## src/rtl/sb_dcache_store_port_pkg.sv

```systemverilog
// Shared encodings for the store-buffer drain port: memory access types, entry pointer width
// and the store-port FSM state set.
package sb_dcache_store_port_pkg;

    localparam int unsigned SB_PTR_W = 3;

    localparam logic [1:0] MAT_UNCACHED = 2'b00;
    localparam logic [1:0] MAT_CACHED   = 2'b01;

    typedef enum logic [2:0] {
        StIdle,
        StCreq,
        StCwait,
        StRefill,
        StUreq,
        StUwait,
        StDone
    } sp_state_e;

    // Only the 2'b01 encoding goes through the cache; every other MAT is treated as uncached.
    function automatic logic is_cached(input logic [1:0] mat);
        return mat == MAT_CACHED;
    endfunction

endpackage

```

## src/rtl/sb_dcache_store_port.sv

```systemverilog
// Store-buffer drain port: takes one retired store at a time, writes it to the D-cache (with
// miss refill and bounded retry) or to the uncached bus, and reports accept/complete pulses.
module sb_dcache_store_port
    import sb_dcache_store_port_pkg::*;
#(
    parameter int unsigned ADDR_W     = 32,
    parameter int unsigned DATA_W     = 32,
    parameter int unsigned LINE_OFF_W = 4,
    parameter int unsigned RETRY_MAX  = 3
) (
    input  logic                clk,
    input  logic                rst_n,
    input  logic                flush,

    input  logic                sb_to_dcd_able,
    input  logic [1:0]          sb_to_dcd_a_mat,
    input  logic [SB_PTR_W-1:0] sb_to_dcd_a_ptr,
    input  logic [ADDR_W-1:0]   sb_to_dcd_a_phy_addr,
    input  logic [DATA_W-1:0]   sb_to_dcd_a_phy_data,
    input  logic [3:0]          sb_to_dcd_a_strb,

    output logic                dcd_to_sb_success,
    output logic                dcd_to_sb_back_able,
    output logic [SB_PTR_W-1:0] dcd_to_sb_back_ptr,
    output logic                dcd_to_sb_err,

    output logic                cache_req,
    output logic [ADDR_W-1:0]   cache_addr,
    output logic [DATA_W-1:0]   cache_data,
    output logic [3:0]          cache_strb,
    input  logic                cache_ready,
    input  logic                cache_resp_valid,
    input  logic                cache_hit,

    output logic                refill_req,
    output logic [ADDR_W-1:0]   refill_addr,
    input  logic                refill_done,

    output logic                unc_req,
    output logic [ADDR_W-1:0]   unc_addr,
    output logic [DATA_W-1:0]   unc_data,
    output logic [3:0]          unc_strb,
    input  logic                unc_ready,
    input  logic                unc_b_valid,

    output logic                port_idle
);

    // Counter must be able to hold RETRY_MAX + 1 so the over-limit miss is representable.
    localparam int unsigned CNT_W = $clog2(RETRY_MAX + 2);
    localparam logic [CNT_W-1:0] RETRY_LIM = CNT_W'(RETRY_MAX);

    sp_state_e state_q, state_d;

    logic [SB_PTR_W-1:0] ptr_q;
    logic [ADDR_W-1:0]   addr_q;
    logic [DATA_W-1:0]   data_q;
    logic [3:0]          strb_q;

    logic [CNT_W-1:0] retry_cnt_q, retry_cnt_d, retry_inc;
    logic             squash_q, squash_d;
    logic             err_q, err_d;

    logic                cache_req_q, refill_req_q, unc_req_q, port_idle_q;
    logic                back_able_q, back_err_q;
    logic [SB_PTR_W-1:0] back_ptr_q;

    logic accept;

    assign accept    = (state_q == StIdle) & sb_to_dcd_able & ~flush &
                       (sb_to_dcd_a_ptr != '0);
    assign retry_inc = retry_cnt_q + 1'b1;

    always_comb begin
        state_d     = state_q;
        retry_cnt_d = retry_cnt_q;
        squash_d    = squash_q;
        err_d       = err_q;

        // A flush while busy cannot abort the bus transaction; it only suppresses completion.
        if (state_q != StIdle && flush) begin
            squash_d = 1'b1;
        end

        unique case (state_q)
            StIdle: begin
                if (accept) begin
                    state_d     = is_cached(sb_to_dcd_a_mat) ? StCreq : StUreq;
                    retry_cnt_d = '0;
                    squash_d    = 1'b0;
                    err_d       = 1'b0;
                end
            end
            StCreq: begin
                if (cache_ready) begin
                    state_d = StCwait;
                end
            end
            StCwait: begin
                if (cache_resp_valid) begin
                    if (cache_hit) begin
                        state_d = StDone;
                    end else begin
                        retry_cnt_d = retry_inc;
                        if (retry_inc > RETRY_LIM) begin
                            err_d   = 1'b1;
                            state_d = StDone;
                        end else begin
                            state_d = StRefill;
                        end
                    end
                end
            end
            StRefill: begin
                if (refill_done) begin
                    state_d = StCreq;
                end
            end
            StUreq: begin
                if (unc_ready) begin
                    state_d = StUwait;
                end
            end
            StUwait: begin
                if (unc_b_valid) begin
                    state_d = StDone;
                end
            end
            StDone: begin
                state_d = StIdle;
            end
            default: begin
                state_d = StIdle;
            end
        endcase
    end

    always_ff @(posedge clk or negedge rst_n) begin
        if (!rst_n) begin
            state_q      <= StIdle;
            ptr_q        <= '0;
            addr_q       <= '0;
            data_q       <= '0;
            strb_q       <= '0;
            retry_cnt_q  <= '0;
            squash_q     <= 1'b0;
            err_q        <= 1'b0;
            cache_req_q  <= 1'b0;
            refill_req_q <= 1'b0;
            unc_req_q    <= 1'b0;
            port_idle_q  <= 1'b1;
            back_able_q  <= 1'b0;
            back_err_q   <= 1'b0;
            back_ptr_q   <= '0;
        end else begin
            state_q     <= state_d;
            retry_cnt_q <= retry_cnt_d;
            squash_q    <= squash_d;
            err_q       <= err_d;

            if (accept) begin
                ptr_q  <= sb_to_dcd_a_ptr;
                addr_q <= sb_to_dcd_a_phy_addr;
                data_q <= sb_to_dcd_a_phy_data;
                strb_q <= sb_to_dcd_a_strb;
            end

            // Outputs are decoded from the next state so they line up with state_q.
            cache_req_q  <= (state_d == StCreq);
            refill_req_q <= (state_d == StRefill);
            unc_req_q    <= (state_d == StUreq);
            port_idle_q  <= (state_d == StIdle);
            back_able_q  <= (state_d == StDone) & ~squash_d;
            back_err_q   <= (state_d == StDone) & err_d & ~squash_d;
            back_ptr_q   <= (state_d == StDone) ? ptr_q : '0;
        end
    end

    assign dcd_to_sb_success   = accept;
    assign dcd_to_sb_back_able = back_able_q;
    assign dcd_to_sb_back_ptr  = back_ptr_q;
    assign dcd_to_sb_err       = back_err_q;

    // Payload comes straight from the capture registers, which only change on accept in idle,
    // so it is stable for the whole request window.
    assign cache_req   = cache_req_q;
    assign cache_addr  = addr_q;
    assign cache_data  = data_q;
    assign cache_strb  = strb_q;

    assign refill_req  = refill_req_q;
    assign refill_addr = {addr_q[ADDR_W-1:LINE_OFF_W], {LINE_OFF_W{1'b0}}};

    assign unc_req     = unc_req_q;
    assign unc_addr    = addr_q;
    assign unc_data    = data_q;
    assign unc_strb    = strb_q;

    assign port_idle   = port_idle_q;

endmodule

```

## config.mk

```make
export PLATFORM = ihp-sg13g2
export DESIGN_NAME = sb_dcache_store_port
export DESIGN_NICKNAME = d
export VERILOG_FILES = /design/src/rtl/sb_dcache_store_port_pkg.sv /design/src/rtl/sb_dcache_store_port.sv
export SDC_FILE = /design/constraint.sdc
export NUM_CORES = 1
export LEC_CHECK = 0
export BUFFER_PORTS_ARGS = -buffer_cell sg13g2_buf_2
export CAP_MARGIN = 20
export CORE_AREA = 20 20 157 160
export CTS_CLUSTER_SIZE = 7
export DETAILED_ROUTE_END_ITERATION = 8
export DIE_AREA = 0 0 177 180
export PLACE_DENSITY = 0.8
export SLEW_MARGIN = 20
export SYNTH_ARGS = -nofsm -noshare
export SYNTH_HDL_FRONTEND = slang
export SYNTH_SLANG_ARGS = --single-unit
export TNS_END_PERCENT = 20
```

## constraint.sdc

```tcl
create_clock -name clk -period 1.21 [get_ports clk]
set_input_delay 0.242 -clock clk [delete_from_list [all_inputs] [get_ports clk]]
set_output_delay 0.242 -clock clk [all_outputs]
set_load 0.02 [all_outputs]
```

== Word-level counts from Yosys, hierarchy flattened ==
Index checks and enable logic that the tools add are counted.
Widths: inputs -> output; s select.

* Register bits after elaboration: 88

* $add $sub $neg: 1
* $lt $le $gt $ge: 1
* Equal/unequal tests: 13
* Muxes and demuxes: 23
* Bitwise logic cells: 8
* Reduce and logical (&&, ||, !) cells: 7

{| class="wikitable"
|+ Operators with widths
! cell !! number
|-
| $mux 3 || 13
|-
| $pmux 3 s6 || 1
|-
| $eq 3x3->1 const B || 4
|-
| $eq 3x2->1 const B || 3
|-
| $mux 1 || 7
|-
| $and 1x1->1 || 6
|-
| $eq 3x1->1 const B || 2
|-
| $logic_not 3->1 || 2
|-
| $ne 2x2->1 const B || 3
|-
| $pmux 3 s2 || 1
|-
| $reduce_bool 3->1 || 2
|-
| $reduce_and 4->1 || 1
|-
| $add 3x1->3 const B || 1
|-
| $gt 3x2->1 const B || 1
|-
| $eq 2x1->1 const B || 1
|-
| $not 1->1 || 2
|-
| $pmux 1 s2 || 1
|-
| $reduce_bool 2->1 || 1
|-
| $logic_and 1x1->1 || 1
|}

== Longest topological paths before layout ==
Gate-level depths: netlist (run 1).

* Depth in word-level cells: 9
* Mapped depth: 7
* Mapped depth without buffers: 5

== Least setup slack after synthesis (run 1) ==
No wires, ideal clock.

* Path kind: register to register
* Start point: register state_q[0]
* End point: register back_err_q, in the netlist dcd_to_sb_err
* Setup time: 140 ps
* Data arrival time: 1,003 ps
* Required time: 1,070 ps
* Setup slack: 67 ps
* Cell stages (with the launch flop): 8
* Buffers on the path: 2
* Clock period less this slack: 1,143 ps
* Cells stage by stage: dfrbpq_1 > buf_4 > nor3_2 > nand4_1 > inv_1 > a221oi_1 > buf_2 > nor4_1

* Word-level cells in the longest chain between the ends: 9

{| class="wikitable"
|+ Ends and longest elaborated chain
! item !! RTL line !! RTL
|-
| start, declared || sb_dcache_store_port.sv:53 || <nowiki>sp_state_e state_q, state_d;</nowiki>
|-
| start signal, assigned || sb_dcache_store_port.sv:140 || <nowiki>state_q <= StIdle;</nowiki>
|-
| start signal, assigned || sb_dcache_store_port.sv:156 || <nowiki>state_q <= state_d;</nowiki>
|-
| $logic_not 3->1 (*) || sb_dcache_store_port.sv:70 || <nowiki>assign accept = (state_q == StIdle) & sb_to_dcd_able & ~flush &</nowiki>
|-
| $and 1x1->1 (*) (3 in a row) || sb_dcache_store_port.sv:70 ||
|-
| named net dcd_to_sb_success || sb_dcache_store_port.sv:22 || <nowiki>output logic dcd_to_sb_success,</nowiki>
|-
| $mux 3 || sb_dcache_store_port.sv:87 || <nowiki>if (accept) begin</nowiki>
|-
| $pmux 3 s6 || sb_dcache_store_port.sv:85 || <nowiki>unique case (state_q)</nowiki>
|-
| $eq 3x3->1 || sb_dcache_store_port.sv:174 || <nowiki>back_err_q <= (state_d == StDone) & err_d & ~squash_d;</nowiki>
|-
| $and 1x1->1 || sb_dcache_store_port.sv:174 ||
|-
| $and 1x1->1 (*) || sb_dcache_store_port.sv:174 ||
|-
| end signal, assigned || sb_dcache_store_port.sv:174 ||
|-
| end, declared || sb_dcache_store_port.sv:65 || <nowiki>logic back_able_q, back_err_q;</nowiki>
|}

The timed path passes the listed nets; every way through them passes the cells marked *.
A chain may end at the register's enable or synchronous reset.

== Worst setup path after layout (run 1) ==
* Start point: register state_q[1]
* End point: output port dcd_to_sb_success

* Word-level cells in the longest chain between the ends: 4

{| class="wikitable"
|+ Ends and longest elaborated chain
! item !! RTL line
|-
| $logic_not 3->1 || sb_dcache_store_port.sv:70
|-
| $and 1x1->1 (3 in a row) || sb_dcache_store_port.sv:70
|-
| end, declared || sb_dcache_store_port.sv:22
|}

No other way between the ends.

==> results of run 1 <==
[final cells by class]
type / instances / area share
tie: 4 / 0.00305
sequential: 88 / 0.453
multi-input combinational: 124 / 0.195
timing repair buffer: 304 / 0.296
clock buffer: 17 / 0.0412
clock inverter: 8 / 0.00457
inverter: 13 / 0.00743
[metrics by stage]
stage               cell area (um2)  power (mW)  hold WS (ns)  std cells  worst slack, ns
floorplan                      7040        9.61         0.255        339           0.0667
global placement               8930        11.6         0.272        527          0.00227
detailed placement             8930        11.7         0.272        527         -0.00827
CTS                            9490        13.5        0.0816        559          -0.0373
global route                   9520        14.0        0.0663        558           -0.103
finish                         9520        13.4         0.102        558         -0.00615
[worst paths after layout]
check,slack (ns),startpoint,cells past startpoint,endpoint
max,-0.006,state_q[1],4,dcd_to_sb_success
min reg2reg,0.29,ptr_q[0],2,dcd_to_sb_back_ptr[0]
min,0.10,sb_to_dcd_a_phy_addr[11],2,cache_addr[11]
max in group asynchronous,0.68,rst_n,3,cache_addr[22]
min in group asynchronous,0.24,rst_n,2,cache_data[26]
max reg2reg,0,state_q[1],8,dcd_to_sb_err
[registers in the layout, summed over array words and instances (netlist names)]
register,flops
refill_req,1
dcd_to_sb_back_ptr,3
cache_strb,4
cache_data,32
port_idle,1
dcd_to_sb_back_able,1
err_q,1
unc_req,1
retry_cnt_q,3
ptr_q,3
dcd_to_sb_err,1
cache_req,1
squash_q,1
cache_addr,32
state_q,3
[power by group through the flow]
stage	Combinational, mW	Clock (mW)	Sequential [mW]
4_1_cts	5.37	1.79	6.38
5_1_grt	5.64	1.89	6.50
2_1_floorplan	2.69	0	6.91
3_5_place_dp	5.29	0	6.42
6_report	5.33	1.74	6.36
3_3_place_gp	5.25	0	6.36
[critical path: stages, from the launching register on]
cell      delay [ns]
dfrbpq_2        0.19
nor3_2          0.13
nand4_1         0.14
inv_1           0.09
buf_8           0.09
[synth_stat cells]
cell type	instances
a221oi_1	2
nor4_1	2
and2_1	2
nor3_2	1
buf_2	9
a22oi_1	3
dfrbpq_1	88
xnor2_1	1
xor2_1	1
and3_1	2
buf_4	1
mux2_1	71
o21ai_1	6
nand3_1	2
or3_1	1
a21oi_1	2
nand2b_1	4
buf_1	100
nor2_1	4
nand3b_1	1
inv_1	13
nand4_1	2
nand2_1	8
nor3_1	6
tielo	1
nor2b_1	3
[kinds of logic (layout without fill, tap and decap cells)]
family	Yosys count	after routing	share of synthesized area
buf+inv	123	342	0.127
compound gates	13	13	0.0191
xor+xnor	2	2	0.00414
simple gates	38	38	0.0502
other cells	1	4	0.00103
flops	88	88	0.615
mux	71	71	0.184
[timing repair]
action                     in CTS  in global routing
pin swaps                       6                  6
gates resized for setup        10                  9
cloned                          0                  0
setup buffers                  10                  3
setup endpoints to repair       1                 72
[per-layer routing]
metal   routed length [um]  up-vias
Metal1                   -     1526
Metal2                9000     1227
Metal5                   0        -
Metal4                  59        0
Metal3                8000       14
==> key figures, run 1 <==
Outcome
  • Status: complete, but fails checks
  • Failing checks: max-fanout violations, negative setup slack

Timing
  • Tightest Pin Transition: 0.260 ns
  • Fin crit share: 1.01
  • FMAX: 822 MHz
  • RSZ-0062 raised after global routing: true
  • Fin. Hold Viols: 0
  • Final slew viol count: 0
  • Max_slew headroom: 0.896
  • Final worst clock skew: 0.00233 ns
  • Max-fanout violation count: 1
  • Setup TNS: -0.00914 ns
  • Final setup violation count: 2
  • Final setup margin: -0.00615 ns
  • Min cycle time layout: 1.22 ns

Logic synthesis
  • Post-synthesis sequential area ratio: 0.615
  • Cell variety after synth: 26
  • Gate Count Post-Synth: 336
  • Post-synth top area share: 0.615
  • Syn. warnings: 1
  • Mapped Avg Cell Area: 20.9 um2
  • Seq cells post-synth: 88
  • Yosys top cell by area: dfrbpq_1
  • Synth Cell Area: 0.00701 mm2
  • Area contributors post-synth: dfrbpq_1 (61%), mux2_1 (18%), buf_1 (10%), buf_2 (1.2%), inv_1 (1.0%)

Finish
  • Share of cells above drive strength 1: 0.548
  • Syn-to-layout area delta: 35.8%
  • Area of the multi-input gates: 0.00186 mm2
  • Seq. cell area: 0.00431 mm2
  • Commonest cells after routing, fill and taps aside: buf_2 (268), dfrbpq_1 (87), mux2_1 (71)
  • Number of diodes: 0
  • Final-stage net count: 635
  • Fill cell count: 1025
  • Final core utilization: 0.512
  • Commonest non-fill, non-tap cell in the layout: buf_2

Power and ir drop
  • Leak: 647 nW
  • Peak VDD IR: 13000 uV
  • Switching share of power: 0.321
  • Switching pwr: 4.31 mW
  • Sequential share of power: 0.474
  • Pwr dens: 1410 mW/mm2
  • Clock network power share: 0.129
  • Internal: 9.11 mW
  • Combinational share of power: 0.397

Detailed routing
  • Initial DRC count: 88
  • Wire per inst: 30.6 um
  • DRC: 0
  • 1st-pass router iterations: 4
  • ANT nets after route: 0
  • Vias per inst: 4.96
  • DRT Wirelength: 17100 um
  • Via count: 2767

GRT
  • Metal3 Use GR: 0.116
  • Largest net degree at the start of global routing: 17
  • GRT overflow: 0
  • First-pass GRT wire length: 24500 um
  • GR Util Metal4: 0
  • Vias in the first global route: 3138
  • Initial antenna violation count: 0
  • GRT Resource Usage Total: 0.0703
  • Global routing's busiest layer: Metal2
  • Metal2 Resource Use GR: 0.170

Setup path
  • Startpoint Class: flip-flop
  • CP endpoint kind: output port
  • WP data required: 0.97 ns
  • Crit path max fanout: 2
  • CP arrival: 0.97 ns
  • CP Class: flip-flop to output port

CTS
  • Clock tree buffer depth: 2
  • # hold bufs at CTS: 0
  • Root Driver: buf_4
  • Clock Latency Late Sink: 0.33 ns
  • CTS clk-pin slew, worst paths: 0.04 ns
  • CTS sink cnt: 88
  • H-tree levels: 4
  • TritonCTS buffer count: 17
  • Clock tree from TritonCTS: built

Placed design
  • Hpwl dp: 14400 um
  • PortBufs: 256
  • GP Congestion: 0.608

Floorplanning
  • Tap cell count: 0
  • Ports: 261
  • Die height: 180 um
  • Die width: 177 um
  • Cell Rows: 36
  • Core Region: 0.0186 mm2
  • Die area: 0.0319 mm2
  • Starting density of the core: 0.377

Run
  • Maxcap violations: 0

Worst hold path
  • Hold Path Class: input port to flip-flop
Power figures use the tool's default switching activity.
==> run 2, diff against run 1 <==
--- a/config.mk
+++ b/config.mk
@@ -5,13 +5,14 @@
 export SDC_FILE = /design/constraint.sdc
 export NUM_CORES = 1
 export LEC_CHECK = 0
+export ABC_AREA = 1
 export BUFFER_PORTS_ARGS = -buffer_cell sg13g2_buf_2
 export CAP_MARGIN = 20
-export CORE_AREA = 20 20 157 160
+export CORE_AREA = 20 20 159 162
 export CTS_CLUSTER_SIZE = 7
 export DETAILED_ROUTE_END_ITERATION = 8
-export DIE_AREA = 0 0 177 180
-export PLACE_DENSITY = 0.8
+export DIE_AREA = 0 0 179 182
+export PLACE_DENSITY = 0.79
 export SLEW_MARGIN = 20
 export SYNTH_ARGS = -nofsm -noshare
 export SYNTH_HDL_FRONTEND = slang
==> run 2 against run 1 <==
Net effect:
- the flow finishes with violations (max-fanout violations)
- clock power up 66%
- die area up 2.3%
- register-to-register slack better by 0.06 ns
- count of clock-buffer cells in the layout unchanged
- synthesized cell count up 2.7%
- synthesized area up 2.0%
- first-iteration DRC count up 31%
- core utilization up 1.3 points
- wire length up 3.5%
- sequential cell count unchanged
- power up 9.6%
- fmax up 3.7%
==> key figures, run 2 <==
Timing
  • Final worst clock skew: 0.00722 ns
  • Max-fanout violation count: 1
  • Fin crit share: 0.970
  • FMAX: 852 MHz
  • Max_slew headroom: 0.907
  • RSZ-0062 raised after global routing: true
  • Min cycle time layout: 1.17 ns
  • Fin. Hold Viols: 0
  • Final setup violation count: 0
  • Tightest Pin Transition: 0.232 ns
  • Final setup margin: 0.0369 ns
  • Final slew viol count: 0

Setup path
  • Cell Chain, Critical Path: nor2_2, nand3_1, nor2_2, buf_8, buf_8
  • CP Buf/Inv Count: 2
  • Max stage delay on crit path: 0.19 ns
  • Startpoint Class: flip-flop
  • Crit path max fanout: 2
  • Reg2reg setup slack: 0.06 ns
  • Delay-heaviest family, CP: simple AND/OR/NAND/NOR gates
  • Slowest CP cell: dfrbpq_2
  • CP endpoint kind: output port
  • CP arrival: 0.93 ns
  • CP Class: flip-flop to output port
  • WP data required: 0.97 ns

GRT
  • First-pass GRT wire length: 24600 um
  • Metal2 Resource Use GR: 0.163
  • Global routing's busiest layer: Metal2
  • Metal3 Use GR: 0.117
  • Initial antenna violation count: 0
  • Vias in the first global route: 3087
  • GR Util Metal4: 0.000136
  • GRT Resource Usage Total: 0.0692
  • Largest net degree at the start of global routing: 17
  • GRT overflow: 0

Finish
  • Final core utilization: 0.525
  • Commonest cells after routing, fill and taps aside: buf_2 (264), dfrbpq_1 (85), mux2_1 (71)
  • Fill cell count: 1001
  • Commonest non-fill, non-tap cell in the layout: buf_2
  • Share of cells above drive strength 1: 0.549
  • Number of diodes: 0
  • Syn-to-layout area delta: 38.5%
  • Design area: 0.00991 mm2
  • Final-stage net count: 640

Floorplanning
  • Die width: 179 um
  • Core Region: 0.0189 mm2
  • Die area: 0.0326 mm2
  • Tap cell count: 0
  • Cell Rows: 36
  • Ports: 261
  • Starting density of the core: 0.379
  • Die height: 182 um

Power and ir drop
  • Clock network power share: 0.196
  • Leak: 654 nW
  • Switching pwr: 4.54 mW
  • Sequential share of power: 0.438
  • Combinational share of power: 0.366
  • Internal: 10.2 mW
  • Switching share of power: 0.309
  • Pwr dens: 1490 mW/mm2
  • Peak VDD IR: 19700 uV

Detailed routing
  • ANT nets after route: 0
  • Metal4 wire length: 183 um
  • DRC: 0
  • DRT Wirelength: 17700 um
  • Via count: 2781
  • Metal2 Wirelength: 8930 um
  • Wire per inst: 31.4 um
  • 1st-pass router iterations: 4
  • Initial DRC count: 115
  • Metal3 WL: 8540 um
  • Vias per inst: 4.94

Placed design
  • PortBufs: 256
  • GP Congestion: 0.626
  • Dpl cell area: 0.00903 mm2
  • Hpwl dp: 14900 um
  • Post-Place Worst Slack: -0.0130 ns

CTS
  • TritonCTS buffer count: 17
  • CTS clk-pin slew, worst paths: 0.03 ns
  • # hold bufs at CTS: 0
  • CTS sink cnt: 88
  • Clock tree from TritonCTS: built
  • H-tree levels: 4
  • Clock tree buffer depth: 2
  • Root Driver: buf_8
  • Clock Latency Late Sink: 0.30 ns

Logic synthesis
  • Synth Cell Area: 0.00715 mm2
  • Area contributors post-synth: dfrbpq_1 (60%), mux2_1 (18%), buf_1 (10%), buf_8 (2.3%), nand2_1 (1.2%)
  • Most frequent cells after synthesis: buf_1 (100), dfrbpq_1 (88), mux2_1 (71), inv_1 (15)
  • Syn. warnings: 1
  • Area share of xor/xnor cells in the synthesized design: 0
  • Most frequent cell after synthesis: buf_1
  • Seq cells post-synth: 88
  • Largest family of logic cells by synthesized area: multiplexers
  • Mapped Avg Cell Area: 20.7 um2
  • Post-synthesis sequential area ratio: 0.603
  • Cell variety after synth: 20
  • Post-synthesis compound-gate area fraction: 0.00685
  • Synth Flop Type: dfrbpq_1
  • Yosys top cell by area: dfrbpq_1
  • Gate Count Post-Synth: 345
  • Simple-gate share of the synthesized area: 0.0690
  • Mux contribution to synthesized area: 0.180
  • Post-synth top area share: 0.603

Outcome
  • Failing checks: max-fanout violations
  • Status: complete, but fails checks

Worst hold path
  • Hold Path Class: input port to flip-flop

Run
  • Maxcap violations: 0
## run 2: path summary, 6_finish.rpt
path / from / endpoint / cells past startpoint
max reg2reg: state_q[2] / cache_addr[28] / 7
max in group asynchronous: rst_n / cache_data[0] / 2
min reg2reg: ptr_q[0] / dcd_to_sb_back_ptr[0] / 1
min: sb_to_dcd_a_phy_data[19] / cache_data[19] / 2
max: state_q[2] / dcd_to_sb_success / 5
min in group asynchronous: rst_n / cache_data[3] / 1
## run 2: cells by family (layout without fill, tap and decap cells)
group | count (synthesis) | after routing
muxes | 71 | 71
buffers and inverters | 125 | 340
AOI/OAI and AO/OA | 5 | 5
other | 1 | 4
DFF | 88 | 88
and+or+nand+nor | 55 | 55
## run 2: routing by layer
metal	part of all wire	vias to the layer above
Metal5	0	-
Metal4	0.010	0
Metal3	0.48	32
Metal2	0.51	1223
Metal1	-	1526
## run 2: worst reg2reg max path, delay by kind of cell, from the launching register on
kind / cells / stage delay, ns
buffers and inverters: 3 / 0.39
flip-flops: 1 / 0.19
multiplexers: 1 / 0.16
AND/OR/NAND/NOR: 3 / 0.29
## run 2: area by class of cell
type / instances / area [um2] / share of cell area
Sequential cell: 88 / 4320 / 0.436
Timing Repair Buffer: 298 / 2840 / 0.286
Multi-Input combinational cell: 131 / 1830 / 0.185
Clock buffer: 17 / 749 / 0.0756
Inverter: 17 / 103 / 0.0104
Clock inverter: 8 / 43.5 / 0.00439
Tie cell: 4 / 29.0 / 0.00293
## run 2: power groups by stage
stage | Clock, mW | Combinational, mW | Sequential, mW
detailed placement | 0 | 5.36 | 6.50
CTS | 2.94 | 5.43 | 6.46
global route | 3.06 | 5.70 | 6.58
global placement | 0 | 5.30 | 6.44
finish | 2.89 | 5.39 | 6.44
floorplan | 0 | 2.76 | 6.96
## run 2: repair_timing
action	in CTS	in global routing
gates cloned	0	0
endpoints found under the setup margin	1	19
setup buffers	6	3
pin swaps	3	3
resized for setup	5	1
## run 2: metrics by stage
stage	power [mW]	hold slack, ns	TNS [ns]	std cells
finish	14.7	0.134	0	563
global route	15.3	0.0998	-0.0910	563
CTS	14.8	0.119	0	560
detailed placement	11.9	0.272	-0.0445	529
global placement	11.7	0.269	0	529
floorplan	9.71	0.256	0	348
==> run 3, diff against run 2 <==
--- a/config.mk
+++ b/config.mk
@@ -12,7 +12,7 @@
 export CTS_CLUSTER_SIZE = 7
 export DETAILED_ROUTE_END_ITERATION = 8
 export DIE_AREA = 0 0 179 182
-export PLACE_DENSITY = 0.79
+export PLACE_DENSITY = 0.69
 export SLEW_MARGIN = 20
 export SYNTH_ARGS = -nofsm -noshare
 export SYNTH_HDL_FRONTEND = slang
==> run 3 against run 2 <==
Net effect:
- wire length fell by 0.79%
- non-clock buffer count rose by 5
- final cell count rose by 0.89%
- critical endpoint unchanged
- count of clock-buffer cells in the layout did not move
- register-to-register slack got worse by 0.09 ns
- highest routed layer unchanged
- the flow finishes with violations (max-fanout violations, negative setup slack)
- power rose by 0.23%
==> key figures, run 3 (synthesis gave the netlist of run 2 again) <==
Finish
  • Syn-to-layout area delta: 40.4%
  • Final-stage net count: 645
  • Share of cells above drive strength 1: 0.549
  • Number of diodes: 0
  • Final Non-Filler Cells: 568
  • Commonest cells after routing, fill and taps aside: buf_2 (264), dfrbpq_1 (85), mux2_1 (71)
  • Commonest non-fill, non-tap cell in the layout: buf_2
  • Final core utilization: 0.532

Detailed routing
  • ANT nets after route: 0
  • Initial DRC count: 57
  • Wire per inst: 30.8 um
  • DRT Wirelength: 17500 um
  • Via count: 2850
  • Vias per inst: 5.02
  • DRC: 0
  • 1st-pass router iterations: 4

Timing
  • Tightest Pin Transition: 0.225 ns
  • Final worst clock skew: 0.00239 ns
  • Min cycle time layout: 1.25 ns
  • Fin crit share: 1.03
  • Max_slew headroom: 0.910
  • Final slew viol count: 0
  • Max-fanout violation count: 1
  • Final setup margin: -0.0361 ns
  • Fin. Hold Viols: 0
  • Fin Hold WS: 0.138 ns
  • FMAX: 802 MHz
  • RSZ-0062 raised after global routing: true
  • Final setup violation count: 3

Floorplanning
  • Die height: 182 um
  • Starting density of the core: 0.379
  • Core Region: 0.0189 mm2
  • Die area: 0.0326 mm2
  • Die width: 179 um
  • Tap cell count: 0
  • Cell Rows: 36
  • Ports: 261

CTS
  • Root Driver: buf_8
  • Clock tree from TritonCTS: built
  • Clock Latency Late Sink: 0.29 ns
  • H-tree levels: 4
  • CTS clk-pin slew, worst paths: 0.03 ns
  • TritonCTS buffer count: 17
  • CTS sink cnt: 88
  • Clock tree buffer depth: 2

GRT
  • Vias in the first global route: 3224
  • GRT overflow: 0
  • First-pass GRT wire length: 24900 um
  • Largest net degree at the start of global routing: 17
  • Initial antenna violation count: 0
  • GRT Resource Usage Total: 0.0701

Setup path
  • WP data required: 0.97 ns
  • CP Class: flip-flop to output port
  • CP endpoint kind: output port
  • Crit path max fanout: 2
  • Startpoint Class: flip-flop
  • CP arrival: 1.00 ns
  • Reg2reg setup slack: -0.03 ns

Placed design
  • Hpwl dp: 14800 um
  • GP Congestion: 0.607
  • Post-Place Worst Slack: -0.0410 ns
  • Inst Count DP: 538
  • PortBufs: 256

Run
  • Maxcap violations: 0

Worst hold path
  • Hold Path Class: input port to flip-flop

Power and ir drop
  • Leak: 650 nW
  • Peak VDD IR: 14800 uV
  • Pwr dens: 1470 mW/mm2

Outcome
  • Failing checks: max-fanout violations, negative setup slack
  • Status: complete, but fails checks
## run 3: changes by cell type in the layout (fill, tap and decap cells not counted), sizes merged
cell  delta
buf      +5
## run 3: report_power, final
group	switching [mW]	total, mW	internal [mW]
clock network	0.898	2.89	2.00
logic	2.99	5.42	2.43
registers	0.644	6.43	5.79
total	4.54	14.7	10.2
## run 3: worst paths after layout
kind	from	cells past startpoint	to
min reg2reg	ptr_q[1]	1	dcd_to_sb_back_ptr[1]
min in group asynchronous	rst_n	1	cache_data[30]
max	state_q[2]	6	dcd_to_sb_success
min	sb_to_dcd_a_phy_data[20]	2	cache_data[20]
max reg2reg	state_q[2]	8	cache_addr[27]
max in group asynchronous	rst_n	3	cache_addr[13]
## run 3: area by class of cell
class	count	area (um2)
clock buffers	17	749
clock inverters	8	43.5
fillers	988	8830
inverters	17	103
multi-input cells	131	1840
flip-flops and latches	88	4320
tie cells	4	29.0
repair buffers	303	2960
## run 3: metal layers
layer | up-vias | global-route usage | wire, um | part of all wire
Metal1 | 1545 | - | - | -
Metal2 | 1292 | 0.164 | 8900 | 0.51
Metal3 | 13 | 0.120 | 8570 | 0.49
Metal4 | 0 | 0 | 47 | 0.0027
Metal5 | - | 0 | 0 | 0
## run 3: timing repair
action	in CTS	in global routing
pin swaps	3	4
setup endpoints to repair	1	50
endpoints found under the hold margin	0	0
gates resized for setup	8	3
hold buffers	0	0
setup buffers	7	1
## run 3: through the flow
stage / TNS, ns / power, mW / area, um2
after floorplan: 0 / 9.71 / 7170
after CTS: -0.176 / 14.9 / 10000
after global placement: -0.0867 / 11.8 / 9130
after global routing: -0.978 / 15.4 / 10000
final: -0.0856 / 14.7 / 10000
after detailed placement: -0.975 / 11.9 / 9130
## run 3: worst max-delay path: stages, from the launching register on
cell and delay (ns):
dfrbpq_2 0.19, nor2_2 0.07, nand3_1 0.13, nor2_2 0.11
buf_8 0.10, buf_16 0.06, buf_16 0.06
